==> config.mk <==
export PLATFORM = asap7
export DESIGN_NAME = hazard_unit
export DESIGN_NICKNAME = d
export VERILOG_FILES = /design/src/rtl/hazard_unit_pkg.sv /design/src/rtl/sat_counter.sv /design/src/rtl/hazard_unit.sv
export SDC_FILE = /design/constraint.sdc
export NUM_CORES = 1
export LEC_CHECK = 0
export CAP_MARGIN = 10
export CORE_AREA = 1 1 6.6 6.8
export CORNER = TC
export DETAILED_ROUTE_END_ITERATION = 10
export DIE_AREA = 0 0 7.6 7.8
export DONT_BUFFER_PORTS = 1
export PLACE_DENSITY = 0.76
export SLEW_MARGIN = 10
export SYNTH_ARGS = -nofsm -noshare
export SYNTH_HDL_FRONTEND = slang
export SYNTH_HIERARCHICAL = 1
export SYNTH_MINIMUM_KEEP_SIZE = 0
export SYNTH_SLANG_ARGS = --single-unit
==> constraint.sdc <==
# times in ps, capacitances in fF
create_clock -name clk -period 190 [get_ports clk]
set_input_delay 28.5 -clock clk [delete_from_list [all_inputs] [get_ports clk]]
set_output_delay 28.5 -clock clk [all_outputs]
set_load 2 [all_outputs]
==> src/rtl/hazard_unit_pkg.sv <==
// Shared hazard/forwarding definitions: FSM state type, pipeline NOP encoding,
// the hazard control bundle and a source-operand match helper.
package hazard_unit_pkg;

  typedef enum logic {
    RUN      = 1'b0,
    MDU_BUSY = 1'b1
  } hazard_state_t;

  // addi x0, x0, 0 -- written by a stage when it is flushed or bubbled
  localparam logic [31:0] NOP_INSN = 32'h0000_0013;

  typedef struct packed {
    logic pc_stall;
    logic if_id_stall;
    logic id_ex_stall;
    logic if_id_flush;
    logic id_ex_flush;
    logic ex_mem_bubble;
  } hazard_ctl_t;

  function automatic logic src_hit(input logic used, input logic [4:0] rs,
                                   input logic [4:0] rd);
    return used && (rs == rd);
  endfunction

endpackage

==> src/rtl/sat_counter.sv <==
// Saturating up-counter with synchronous active-high reset; holds at all-ones.
module sat_counter #(
  parameter int unsigned W = 32
) (
  input  logic         clk,
  input  logic         rst,
  input  logic         inc,
  output logic [W-1:0] count
);

  logic [W-1:0] r_count;

  always_ff @(posedge clk) begin
    if (rst) begin
      r_count <= '0;
    end else if (inc && (r_count != '1)) begin
      r_count <= r_count + W'(1);
    end
  end

  assign count = r_count;

endmodule

==> src/rtl/hazard_unit.sv <==
// Load-use stall, MDU hold and branch flush control for the ID/EX boundary.
// Optional performance counters are built when HAZARD_PERF_CNT_EN is defined.
module hazard_unit
  import hazard_unit_pkg::*;
#(
  parameter int unsigned MDU_TIMEOUT = 64,
  parameter int unsigned CNT_W       = 32
) (
  input  logic             clk,
  input  logic             rst,
  input  logic [4:0]       rs1_id,
  input  logic [4:0]       rs2_id,
  input  logic             rs1_used_id,
  input  logic             rs2_used_id,
  input  logic [4:0]       rd_ex,
  input  logic             mem_read_ex,
  input  logic             branch_taken_ex,
  input  logic             mdu_start,
  input  logic             mdu_done,
  output logic             pc_stall,
  output logic             if_id_stall,
  output logic             id_ex_stall,
  output logic             if_id_flush,
  output logic             id_ex_flush,
  output logic             ex_mem_bubble,
  output logic             mdu_timeout_err,
  output logic [CNT_W-1:0] load_use_cnt,
  output logic [CNT_W-1:0] mdu_stall_cnt,
  output logic [CNT_W-1:0] flush_cnt
);

  localparam int unsigned BW = $clog2(MDU_TIMEOUT + 1);

  hazard_state_t r_state;
  logic [BW-1:0] r_busy_cnt;
  logic          r_err;

  logic          w_load_use;
  logic          w_mdu_hold;
  logic          w_branch;
  logic [BW-1:0] w_busy_nxt;
  hazard_ctl_t   w_ctl;

  always_comb begin
    w_load_use = mem_read_ex && (rd_ex != 5'd0) &&
                 (src_hit(rs1_used_id, rs1_id, rd_ex) ||
                  src_hit(rs2_used_id, rs2_id, rd_ex));
    w_mdu_hold = (r_state == RUN)      ? (mdu_start && !mdu_done)
                                       : !mdu_done;
    w_branch   = branch_taken_ex;
  end

  // Busy counter stops at the timeout value so it can never wrap back below it.
  assign w_busy_nxt = (r_busy_cnt == BW'(MDU_TIMEOUT)) ? r_busy_cnt
                                                       : r_busy_cnt + BW'(1);

  always_ff @(posedge clk) begin
    if (rst) begin
      r_state    <= RUN;
      r_busy_cnt <= '0;
      r_err      <= 1'b0;
    end else begin
      case (r_state)
        RUN: begin
          if (mdu_start && !mdu_done) begin
            r_state    <= MDU_BUSY;
            r_busy_cnt <= '0;
          end
        end
        MDU_BUSY: begin
          r_busy_cnt <= w_busy_nxt;
          if (w_busy_nxt == BW'(MDU_TIMEOUT)) begin
            r_err <= 1'b1;
          end
          if (mdu_done) begin
            r_state <= RUN;
          end
        end
        default: r_state <= RUN;
      endcase
    end
  end

  // Priority branch > mdu_hold > load_use; everything is held low during reset.
  always_comb begin
    w_ctl = '0;
    if (!rst) begin
      if (w_branch) begin
        w_ctl.if_id_flush = 1'b1;
        w_ctl.id_ex_flush = 1'b1;
      end else if (w_mdu_hold) begin
        w_ctl.pc_stall      = 1'b1;
        w_ctl.if_id_stall   = 1'b1;
        w_ctl.id_ex_stall   = 1'b1;
        w_ctl.ex_mem_bubble = 1'b1;
      end else if (w_load_use) begin
        w_ctl.pc_stall    = 1'b1;
        w_ctl.if_id_stall = 1'b1;
        w_ctl.id_ex_flush = 1'b1;
      end
    end
  end

  assign pc_stall        = w_ctl.pc_stall;
  assign if_id_stall     = w_ctl.if_id_stall;
  assign id_ex_stall     = w_ctl.id_ex_stall;
  assign if_id_flush     = w_ctl.if_id_flush;
  assign id_ex_flush     = w_ctl.id_ex_flush;
  assign ex_mem_bubble   = w_ctl.ex_mem_bubble;
  assign mdu_timeout_err = r_err && !rst;

`ifdef HAZARD_PERF_CNT_EN
  logic             w_inc_lu;
  logic [CNT_W-1:0] w_lu_cnt;
  logic [CNT_W-1:0] w_ms_cnt;
  logic [CNT_W-1:0] w_fl_cnt;

  assign w_inc_lu = w_load_use && !w_branch && !w_mdu_hold;

  sat_counter #(.W(CNT_W)) u_lu_cnt (
    .clk   (clk),
    .rst   (rst),
    .inc   (w_inc_lu),
    .count (w_lu_cnt)
  );

  sat_counter #(.W(CNT_W)) u_ms_cnt (
    .clk   (clk),
    .rst   (rst),
    .inc   (w_mdu_hold),
    .count (w_ms_cnt)
  );

  sat_counter #(.W(CNT_W)) u_fl_cnt (
    .clk   (clk),
    .rst   (rst),
    .inc   (w_branch),
    .count (w_fl_cnt)
  );

  assign load_use_cnt  = rst ? '0 : w_lu_cnt;
  assign mdu_stall_cnt = rst ? '0 : w_ms_cnt;
  assign flush_cnt     = rst ? '0 : w_fl_cnt;
`else
  assign load_use_cnt  = '0;
  assign mdu_stall_cnt = '0;
  assign flush_cnt     = '0;
`endif

endmodule

---- After elaboration in Yosys (flattened, before gate mapping) ----
Cells that the tools add are included.
W data, S select, Z words.
word-level totals
  bits in registers ....................... 9
  logic and storage cells ................. 38
  input port bits ......................... 23
  output and inout bits ................... 103
cells by class
  eq/ne operators ......................... 5
  multiplexer cells ....................... 17
  $add $sub $neg .......................... 1
  bitwise logic cells ..................... 1
  reduce and logical (&&, ||, !) cells .... 11
operators with widths
  kind                   number
  $eq A7 B7 Y1 const B   2
  $mux W7                2
  $pmux W7 S2            1
  $eq A5 B5 Y1           2
  $mux W1                9
  $add A7 B1 Y7 const B  1
  $logic_and A1 B1 Y1    6
  $mux W6                1
  $reduce_bool A5 Y1     1
  $mux W2                2
  $mux W3                1
  $logic_not A1 Y1       2
  $ne A2 B1 Y1 const B   1
  $pmux W1 S2            1
  $reduce_and A2 Y1      1
  $logic_or A1 B1 Y1     1
  $not A1 Y1             1

---- Depth between registers and ports, before layout ----
Gate-level depths: netlist of the first run.
  depth after elaboration ................. 8
  gate-level depth with buffers ........... 5
  mapped depth without buffers ............ 4

---- Worst setup path before layout of the first run ----
OpenSTA, ideal clock, no wires.
  path kind ............................... reg-to-output
  from .................................... reg r_state
  to ...................................... out pc_stall
  arrival ................................. 194.4 ps
  setup slack ............................. -32.9 ps
  path buffers ............................ 2
  stages on the path, launching flop included .. 6
  data required time ...................... 161.5 ps
  path through ............................ DFFHQNx1 BUFx2 AO21x1 NOR3x1 AO21x1 BUFx2
on the way
  cells in the longest elaborated chain, start to end .. 4
RTL lines
  what                      line               text
  start: declaration        hazard_unit.sv:34  hazard_state_t r_state;
  start signal: assignment  hazard_unit.sv:59  r_state <= RUN;
  start signal: assignment  hazard_unit.sv:66  r_state <= MDU_BUSY;
  start signal: assignment  hazard_unit.sv:76  r_state <= RUN;
  $mux W1                   hazard_unit.sv:48  w_mdu_hold = (r_state == RUN) ? (mdu_start && !mdu_done)
  $mux W2                   hazard_unit.sv:91  end else if (w_mdu_hold) begin
  $mux W3                   hazard_unit.sv:88  if (w_branch) begin
  $mux W6                   hazard_unit.sv:87  if (!rst) begin
  end: declaration          hazard_unit.sv:20  output logic pc_stall,
No other way between the ends.

---- Worst setup path in the final report of the first run ----
  from .................................... reg r_state
  to ...................................... out id_ex_flush
on the way
  cells in the longest elaborated chain, start to end .. 4
RTL lines
  what              line               text
  $mux W1           hazard_unit.sv:48
  $mux W1           hazard_unit.sv:91
  $mux W1           hazard_unit.sv:88
  $mux W6           hazard_unit.sv:87
  end: declaration  hazard_unit.sv:24  output logic id_ex_flush,
No other way between the ends.

==> results.py, run 1 <==
metrics = {
    "power": {
        "pwr_density_cell_mw_per_mm2": 8970,
        "vdd_drop_max_uv": 6390,
        "leakagePower_nw": 12.5,
    },
    "synth": {
        "synth.top_cells.by_area": "BUFx2, DFFHQNx1, XNOR2x2",
        "netlist.top_cell.by_area": "BUFx2",
        "netlist-cell-type-count": 25,
        "synth.most_common_cell": "BUFx2",
        "combinational_family_with_the_most_area_after_synthesis": "buffers and inverters",
        "yosysWarnings": 32,
        "part_of_the_yosys_area_used_for_sequential_elements": 0.153,
        "postSynthCellCount": 176,
        "yosys_register_bits": 9,
        "synth_area_per_cell_sq_um": 0.0973,
        "synthDominantCellAreaShare": 0.426,
        "synth_commonest_cells": "BUFx2, XNOR2x2, DFFHQNx1, INVx1",
        "share_of_flip_flops_with_an_asynchronous_set_or_reset_after_synthesis": 0,
        "synthSimpleGateAreaFrac": 0.153,
        "synthXorXnorAreaFrac": 0.112,
        "post_synth_fa_ha_maj_area_fraction": 0,
        "synth_compound_gate_area_share": 0.126,
        "synth.cell_area_sq_um": 17.1,
        "synth-main-ff-cell": "DFFHQNx1",
    },
    "clock_network": {
        "worst_skew_pair.late_latency_ps": 39,
        "cts_buffer_depth": 2,
        "inserted_clock_buffers": 3,
        "root_buffer": "BUFx2",
        "cts-htree-levels": 1,
        "clk_pin_slew_ps": 18,
        "tritoncts_sink_count": 9,
        "cts_tree": "done",
    },
    "global_routing": {
        "gr-max-usage-layer": "M3",
        "number_of_global_route_vias_before_repair": 1165,
        "pin_count_of_the_biggest_net_entering_global_routing": 7,
        "grtUsagem3": 0.0972,
        "grt.overflow.total": 0,
        "gr-usage-m2": 0.0796,
        "grt_pass1_wl_microns": 469,
        "grt_util_m4": 0.0772,
        "groute.usage.overall": 0.0617,
    },
    "worst_setup_path": {
        "startpoint_type": "flip-flop",
        "worst_r2r_startpoint": "r_busy_cnt[0]",
        "r2r_setup_slack_ps": -4,
        "critPathKind": "reg -> out",
        "worstPathRequired_ps": 162,
        "path_max_fanout": 3,
        "critical_path.reg2reg.endpoint": "r_err",
        "number_of_cell_instances_on_the_worst_register_to_register_path": 4,
        "crit_path_start": "r_state",
        "cp_data_arrival_time_ps": 174,
        "worstSetupEndpointType": "primary output",
    },
    "detailed_routing": {
        "drt_iter0_drc": 13,
        "postRouteAntennaNets": 0,
        "route.layer.m2.wl_microns": 69,
        "detailroute.via_count": 1086,
        "m3_length_microns": 116,
        "routed_wl_microns": 324,
        "average_via_count_per_standard_cell": 4.58,
        "drc_errors": 0,
        "router_iterations_before_antenna_repair": 4,
        "wl_per_cell_microns": 1.37,
        "m4_wirelength_microns": 73,
    },
    "finish": {
        "final_core_utilization": 0.546,
        "syn_to_final_growth_pct": 0.511,
        "final_layout_size_suffix_gt1_frac": 0.267,
        "final_net_count": 219,
        "final_cells": 237,
        "fin_area_sq_um": 17.2,
        "diodes": 0,
    },
    "sta": {
        "final.period_utilization": 1.07,
        "skew_ps": 2.04,
        "whs_ps": 6.44,
        "worst_slack_ps": -12.5,
        "grt_setup_unrepaired": "yes",
        "tightestPinTransition_ps": 41.1,
        "final_hold_viol_count": 0,
        "max-slew-margin-rel": 0.872,
        "final_max_slew_viol_count": 0,
        "finalWorstPathRequiredPeriod_ps": 203,
        "final-setup-viol-count": 8,
        "achievable_freq_mhz": 4940,
    },
    "floorplanning": {
        "die_height_microns": 7.80,
        "io_pins": 126,
        "dieArea_sq_um": 59.3,
        "core-area_sq_um": 31.5,
        "fp.dieW_microns": 7.60,
        "rows": 21,
        "starting_utilization_of_the_core_area": 0.543,
    },
    "min_path": {
        "worstHoldPathType": "in -> reg",
        "hold_path.startpoint": "rst",
        "worstHoldEndpoint": "r_busy_cnt[5]",
        "worst_hold_path.num_cells": 2,
    },
    "placement": {
        "placement.io_buffers": 0,
        "detailed_place_hpwl_microns": 282,
        "gp_routability_congestion": 0.547,
        "placedInstanceArea_sq_um": 16.1,
        "place_inst": 224,
        "preCtsSetupSlack_ps": -8.47,
    },
    "outcome": {
        "failed_checks": "negative setup slack",
        "status": "finished with violations",
    },
    "run": {
        "maxCapViolCount": 0,
    },
}
## per-layer routing
metal  vias to the layer above  part of all wire
M1                         408                 -
M2                         453              0.21
M3                         146              0.36
M4                          79              0.23
M5                           0              0.20
M6                           0                 0
M7                           -                 0
## cell usage in the layout (no fill, tap or decap), types with 2 or more instances in the layout
| cell type | n |
|---|---|
| TIELOx1 | 96 |
| BUFx3 | 19 |
| XNOR2x2 | 12 |
| DFFHQNx1 | 9 |
| INVx1 | 6 |
| BUFx2 | 6 |
| AND2x2 | 5 |
| AND4x1 | 5 |
| AO21x2 | 3 |
| NOR2x1 | 3 |
| OA21x2 | 3 |
| AND3x1 | 3 |
| AO21x1 | 3 |
| NAND2x1 | 3 |
| OR3x1 | 3 |
| OAI22x1 | 3 |
| NOR3x1 | 2 |
| OAI21x1 | 2 |
| AOI21x1 | 2 |
## worst max path at each step
stage / to / slack [ps] / cells after the start
after global routing: pc_stall / -19 / 3
after detailed placement: r_busy_cnt[6] / -8 / 5
after CTS: id_ex_flush / -15 / 3
after global placement: r_busy_cnt[6] / -8 / 5
after floorplan: r_err / -25 / 5
final: id_ex_flush / -13 / 3
## where the power goes
group	leakage [nW]	switching, mW	internal (mW)
combinational	10.3	0.0384	0.0177
clock	0.273	0.0195	0.0213
sequential	1.98	0.000456	0.0570
total	12.5	0.0583	0.0959
## state kept, by name, summed over array words and instances (netlist names)
name,flops
r_busy_cnt,7
r_err,1
r_state,1
## final cells by class
| type | instances | area (sq um) |
|---|---|---|
| Fill cell | 190 | 14.3 |
| Multi-Input combinational cell | 58 | 6.74 |
| Tie cell | 96 | 4.20 |
| Sequential cell | 9 | 2.62 |
| Timing Repair Buffer | 21 | 1.81 |
| Tap cell | 42 | 1.22 |
| Inverter | 7 | 0.321 |
| Clock buffer | 4 | 0.292 |
## timing repair
action | CTS | global route
gates resized for setup | 2 | 1
setup buffers | 5 | 2
hold endpoints to repair | 4 | 0
pin swaps | 3 | 4
hold buffers | 2 | 0
endpoints found under the setup margin | 10 | 10
## worst max-delay path, cell delays in order, from the launching register on
cell and delay [ps]:
DFFHQNx1 55, AO21x2 28, AND3x1 26, AO21x1 27
## stage by stage
| step | total power [mW] | TNS, ps |
|---|---|---|
| finish | 0.154 | -50.0 |
| global route | 0.160 | -111 |
| CTS | 0.153 | -68.0 |
| detailed placement | 0.109 | -32.5 |
| global placement | 0.109 | -31.8 |
| floorplan | 0.141 | -77.7 |
## cell families (layout without fill, tap and decap cells)
family,after synthesis,in the layout
xor+xnor,12,12
compound gates,19,19
simple gates,27,27
flops,9,9
other cells,1,96
buf+inv,108,32
Power figures use the tool's default switching activity.
==> run 2, diff against run 1 <==
Settings changed: BUFFER_PORTS_ARGS set to -buffer_cell BUFx2_ASAP7_75t_R, CORE_AREA 1 1 6.6 6.8 to 1 1 8.1 8.3, DIE_AREA 0 0 7.6 7.8 to 0 0 9.1 9.3, DONT_BUFFER_PORTS 1 to unset, PLACE_DENSITY 0.76 to 0.77.
==> run 2 against run 1 <==
Critical endpoint is now pc_stall. Wire length is 9.6% higher. Combinational power is 21% higher. Final area is 13% higher. Sequential power hardly changed. Cell count is 15% higher. Highest routed layer unchanged. The run still ends with negative setup slack unresolved.
==> results.py, run 2 (synthesis gave the netlist of run 1 again) <==
metrics = {
    "outcome": {
        "status": "finished with violations",
        "failed_checks": "negative setup slack",
    },
    "detailed_routing": {
        "postRouteAntennaNets": 0,
        "router_iterations_before_antenna_repair": 2,
        "drc_errors": 0,
        "average_via_count_per_standard_cell": 4.48,
        "routed_wl_microns": 355,
        "drt_iter0_drc": 10,
        "detailroute.via_count": 1219,
        "wl_per_cell_microns": 1.31,
    },
    "finish": {
        "final_layout_size_suffix_gt1_frac": 0.341,
        "max_flop_register": "r_busy_cnt",
        "number_of_fill_cells": 269,
        "syn_to_final_growth_pct": 14.0,
        "commonest_non_fill_non_tap_cell_in_the_layout": "TIELOx1",
        "most-common-layout-cells": "TIELOx1, BUFx2, BUFx3",
        "final_net_count": 244,
        "top_regs": "r_busy_cnt x7, r_err x1, r_state x1",
        "largest_register_ffs": 7,
        "diodes": 0,
    },
    "floorplanning": {
        "fp.dieW_microns": 9.10,
        "die_height_microns": 9.30,
        "core-area_sq_um": 49.7,
        "starting_utilization_of_the_core_area": 0.345,
        "rows": 26,
        "io_pins": 126,
        "dieArea_sq_um": 84.6,
    },
    "worst_setup_path": {
        "startpoint_type": "flip-flop",
        "path_max_fanout": 3,
        "r2r_setup_slack_ps": -11,
        "cp_slowest_stage_delay_ps": 56,
        "crit_path_start": "r_state",
        "critPathKind": "reg -> out",
        "worstPathCellList": "AO21x2 > NOR3x1 > AO21x1 > BUFx3",
        "cp_data_arrival_time_ps": 189,
        "worstPathRequired_ps": 162,
        "worst_r2r_startpoint": "r_busy_cnt[2]",
        "worst_path_max_delay_cell": "DFFHQNx1",
        "worstSetupEndpointType": "primary output",
    },
    "clock_network": {
        "cts_tree": "done",
        "postCtsHoldBufs": 0,
        "cts_buffer_depth": 2,
        "clk_pin_slew_ps": 19,
        "root_buffer": "BUFx2",
        "tritoncts_sink_count": 9,
        "worst_skew_pair.late_latency_ps": 39,
        "inserted_clock_buffers": 3,
        "cts-htree-levels": 1,
    },
    "global_routing": {
        "groute.usage.overall": 0.0520,
        "grt.overflow.total": 0,
        "number_of_global_route_vias_before_repair": 1332,
        "grt_pass1_wl_microns": 550,
        "pin_count_of_the_biggest_net_entering_global_routing": 8,
    },
    "sta": {
        "max-slew-margin-rel": 0.828,
        "achievable_freq_mhz": 4590,
        "finalWorstPathRequiredPeriod_ps": 218,
        "final-setup-viol-count": 10,
        "final.period_utilization": 1.15,
        "final_max_slew_viol_count": 0,
        "tightestPinTransition_ps": 55.1,
        "whs_ps": 24.0,
        "worst_slack_ps": -28.0,
        "skew_ps": 2.01,
        "grt_setup_unrepaired": "yes",
        "final_hold_viol_count": 0,
    },
    "run": {
        "maxCapViolCount": 0,
    },
    "power": {
        "vdd_drop_max_uv": 1590,
        "leakagePower_nw": 15.0,
        "power_mw": 0.167,
        "pwr_density_cell_mw_per_mm2": 8570,
    },
    "min_path": {
        "hold_path.startpoint": "rst",
        "worstHoldPathType": "in -> reg",
    },
    "placement": {
        "preCtsSetupSlack_ps": -21.7,
        "detailed_place_hpwl_microns": 320,
        "placement.io_buffers": 29,
        "gp_routability_congestion": 0.532,
    },
}
## run 2: cell types whose count changed in the layout (fill, tap and decap cells not counted)
cell,change
INVx1,+1
INVx2,-1
AO21x1,+1
BUFx2,+22
BUFx6f,+3
AO21x2,-1
## run 2: final timing paths
check | endpoint | depth (start not counted)
max | pc_stall | 4
max reg2reg | r_err | 4
min | r_busy_cnt[4] | 3
min reg2reg | r_busy_cnt[6] | 1
## run 2: layout make-up
| type | instances | area (sq um) | area share |
|---|---|---|---|
| Clock buffer | 4 | 0.292 | 0.0149 |
| Sequential cell | 9 | 2.62 | 0.135 |
| Multi-Input combinational cell | 58 | 6.72 | 0.345 |
| Tie cell | 96 | 4.20 | 0.215 |
| Inverter | 7 | 0.306 | 0.0157 |
| Tap cell | 52 | 1.52 | 0.0777 |
| Timing Repair Buffer | 46 | 3.85 | 0.197 |
## run 2: stage by stage
step,utilization,instances,TNS [ps],cell area (sq um)
floorplan,-,271,-77.7,21.3
global placement,0.373,263,-81.4,18.5
detailed placement,0.373,263,-92.1,18.5
CTS,0.389,271,-164,19.3
global route,0.393,272,-214,19.5
finish,0.393,272,-153,19.5
## run 2: where the power goes
group / total, mW / leakage, nW / internal (mW) / switching, mW
Sequential: 0.0574 / 1.98 / 0.0569 / 0.000502
Clock: 0.0421 / 0.273 / 0.0213 / 0.0208
Combinational: 0.0677 / 12.7 / 0.0245 / 0.0431
Total: 0.167 / 15.0 / 0.103 / 0.0645
## run 2: what timing repair did
item,in CTS,in global routing
setup endpoints to repair,11,12
setup buffers,4,1
gates resized for setup,7,4
pin swaps,4,3
## run 2: critical path, delay by kind of cell (launching register included)
kind / cells / cell delay [ps]
AO/OA/AOI/OAI: 2 / 57
flip-flops: 1 / 56
AND/OR/NAND/NOR: 1 / 15
buffers and inverters: 1 / 22
## run 2: layer usage
layer	up-vias	wire length (microns)	GRT usage
M3	156	153	0.0943
M7	-	0	0
M6	0	0	0
M2	538	75	0.0640
M1	458	-	-
M4	67	93	0.0760
M5	0	34	0.0265
==> run 3, diff against run 2 <==
Settings changed: CORE_AREA 1 1 8.1 8.3 to 1 1 7.8 8, CTS_CLUSTER_SIZE set to 12, DIE_AREA 0 0 9.1 9.3 to 0 0 8.8 9, PLACE_DENSITY 0.77 to 0.79.
Clock period 190 ps to 213 ps, I/O delays scaled along.
==> run 3 against run 2 <==
The flow still finishes with violations (negative setup slack). Clock skew up 0.65 ps. Largest cell class unchanged. Sequential share of layout area up 0.41 points. Clock power down 14%. Critical path depth unchanged. Largest power group unchanged. Cell count down 2.9%. Critical path type unchanged.
==> results.py, run 3 (synthesis gave the netlist of run 1 again) <==
metrics = {
    "sta": {
        "tightestPinTransition_ps": 70.6,
        "final_hold_viol_count": 0,
        "skew_ps": 2.67,
        "worst_slack_ps": -8.73,
        "final.period_utilization": 1.04,
        "grt_setup_unrepaired": "yes",
        "final_max_slew_viol_count": 0,
        "max-slew-margin-rel": 0.779,
        "final-setup-viol-count": 5,
        "finalWorstPathRequiredPeriod_ps": 222,
        "achievable_freq_mhz": 4510,
    },
    "outcome": {
        "failed_checks": "negative setup slack",
        "status": "finished with violations",
    },
    "power": {
        "leakagePower_nw": 13.8,
        "vdd_drop_max_uv": 1850,
        "seq_power_share": 0.348,
        "power_switching_mw": 0.0562,
        "clock_power_share": 0.247,
        "pwr_density_cell_mw_per_mm2": 7780,
        "swShare": 0.382,
        "power.combinational.fraction": 0.405,
        "p_int_mw": 0.0910,
    },
    "worst_setup_path": {
        "cp_data_arrival_time_ps": 190,
        "crit_path_start": "r_state",
        "worstSetupEndpointType": "primary output",
        "startpoint_type": "flip-flop",
        "worstPathCellList": "AO21x2 > NOR3x1 > AO21x1 > BUFx3",
        "timing.critical_path.buf_inv": 1,
        "critPathKind": "reg -> out",
        "critical-path-top-delay-family": "compound AO/OA/AOI/OAI gates",
        "worst_path_max_delay_cell": "DFFHQNx1",
        "worst_r2r_startpoint": "r_state",
        "worstPathRequired_ps": 181,
        "path_max_fanout": 3,
        "cp_slowest_stage_delay_ps": 55,
    },
    "clock_network": {
        "root_buffer": "BUFx2",
        "cts-htree-levels": 1,
        "worst_skew_pair.late_latency_ps": 39,
        "inserted_clock_buffers": 3,
        "clk_pin_slew_ps": 18,
        "cts_tree": "done",
        "postCtsHoldBufs": 0,
        "tritoncts_sink_count": 9,
        "cts_buffer_depth": 2,
    },
    "global_routing": {
        "groute.usage.overall": 0.0511,
        "gr-usage-m2": 0.0649,
        "grt_util_m4": 0.0724,
        "grtUsagem3": 0.0797,
        "grt_pass1_wl_microns": 512,
        "grt.overflow.total": 0,
        "pin_count_of_the_biggest_net_entering_global_routing": 8,
        "number_of_global_route_vias_before_repair": 1290,
        "gr-max-usage-layer": "M3",
    },
    "finish": {
        "top_regs": "r_busy_cnt x7, r_err x1, r_state x1",
        "final_net_count": 238,
        "diodes": 0,
        "largest_register_ffs": 7,
        "commonest_non_fill_non_tap_cell_in_the_layout": "TIELOx1",
        "final_cells": 264,
        "final_layout_size_suffix_gt1_frac": 0.322,
        "syn_to_final_growth_pct": 10.6,
        "most-common-layout-cells": "TIELOx1, BUFx2, BUFx3",
        "fin_area_sq_um": 18.9,
        "max_flop_register": "r_busy_cnt",
    },
    "floorplanning": {
        "starting_utilization_of_the_core_area": 0.376,
        "core-area_sq_um": 45.6,
        "dieArea_sq_um": 79.2,
        "io_pins": 126,
        "die_height_microns": 9,
        "fp.dieW_microns": 8.80,
        "rows": 25,
    },
    "detailed_routing": {
        "postRouteAntennaNets": 0,
        "routed_wl_microns": 345,
        "drc_errors": 0,
        "drt_iter0_drc": 27,
        "router_iterations_before_antenna_repair": 2,
        "detailroute.via_count": 1170,
        "wl_per_cell_microns": 1.31,
        "average_via_count_per_standard_cell": 4.43,
    },
    "placement": {
        "place_inst": 257,
        "detailed_place_hpwl_microns": 317,
        "gp_routability_congestion": 0.535,
        "placement.io_buffers": 29,
        "placedInstanceArea_sq_um": 18.2,
        "preCtsSetupSlack_ps": -6.63,
    },
    "run": {
        "maxCapViolCount": 0,
    },
    "min_path": {
        "hold_path.startpoint": "rst",
        "worstHoldPathType": "in -> reg",
    },
}
-- run 3: path summary, 6_finish.rpt --
check,slack [ps],end,cells after the start
setup / recovery,-9,if_id_stall,4
hold / removal,27,r_busy_cnt[4],3
setup reg to reg,9,r_busy_cnt[6],5
hold reg to reg,64,r_busy_cnt[6],1
-- run 3: worst min-delay path, cell delays in order --
cell and delay [ps]:
BUFx2 17, BUFx3 22, AOI21x1 9
-- run 3: stage by stage --
stage	util	hold WS [ps]	TNS (ps)	power, mW
after floorplan	-	45.0	-1.82	0.126
after global placement	0.399	62.0	-9.65	0.109
after detailed placement	0.399	65.0	-13.0	0.109
after CTS	0.413	27.0	-34.0	0.146
after global routing	0.415	26.9	-62.9	0.153
final	0.415	27.1	-25.0	0.147
-- run 3: power groups by stage --
stage | Clock [mW] | Combinational [mW] | Sequential (mW)
final | 0.0363 | 0.0597 | 0.0513
after global routing | 0.0390 | 0.0629 | 0.0512
after CTS | 0.0372 | 0.0577 | 0.0512
after detailed placement | 0 | 0.0559 | 0.0531
after global placement | 0 | 0.0557 | 0.0531
after floorplan | 0 | 0.0733 | 0.0529
-- run 3: layout make-up --
type / count / area (sq um)
fillers: 269 / 26.6
multi-input cells: 58 / 6.72
tie cells: 96 / 4.20
repair buffers: 40 / 3.32
flip-flops and latches: 9 / 2.62
well taps: 50 / 1.46
inverters: 7 / 0.306
clock buffers: 4 / 0.292
-- run 3: what timing repair did --
| action | 4_1_cts | 5_1_grt |
|---|---|---|
| setup buffers | 3 | 0 |
| setup endpoints to repair | 3 | 5 |
| gates resized for setup | 5 | 3 |
| pin swaps | 3 | 1 |
-- run 3: layer usage --
layer  wire length [microns]  vias to the layer above  share of wire
M3                       127                      150           0.37
M1                         -                      446              -
M6                         0                        0              0
M2                        80                      508           0.23
M7                         0                        -              0
M5                        50                        0           0.14
M4                        87                       66           0.25
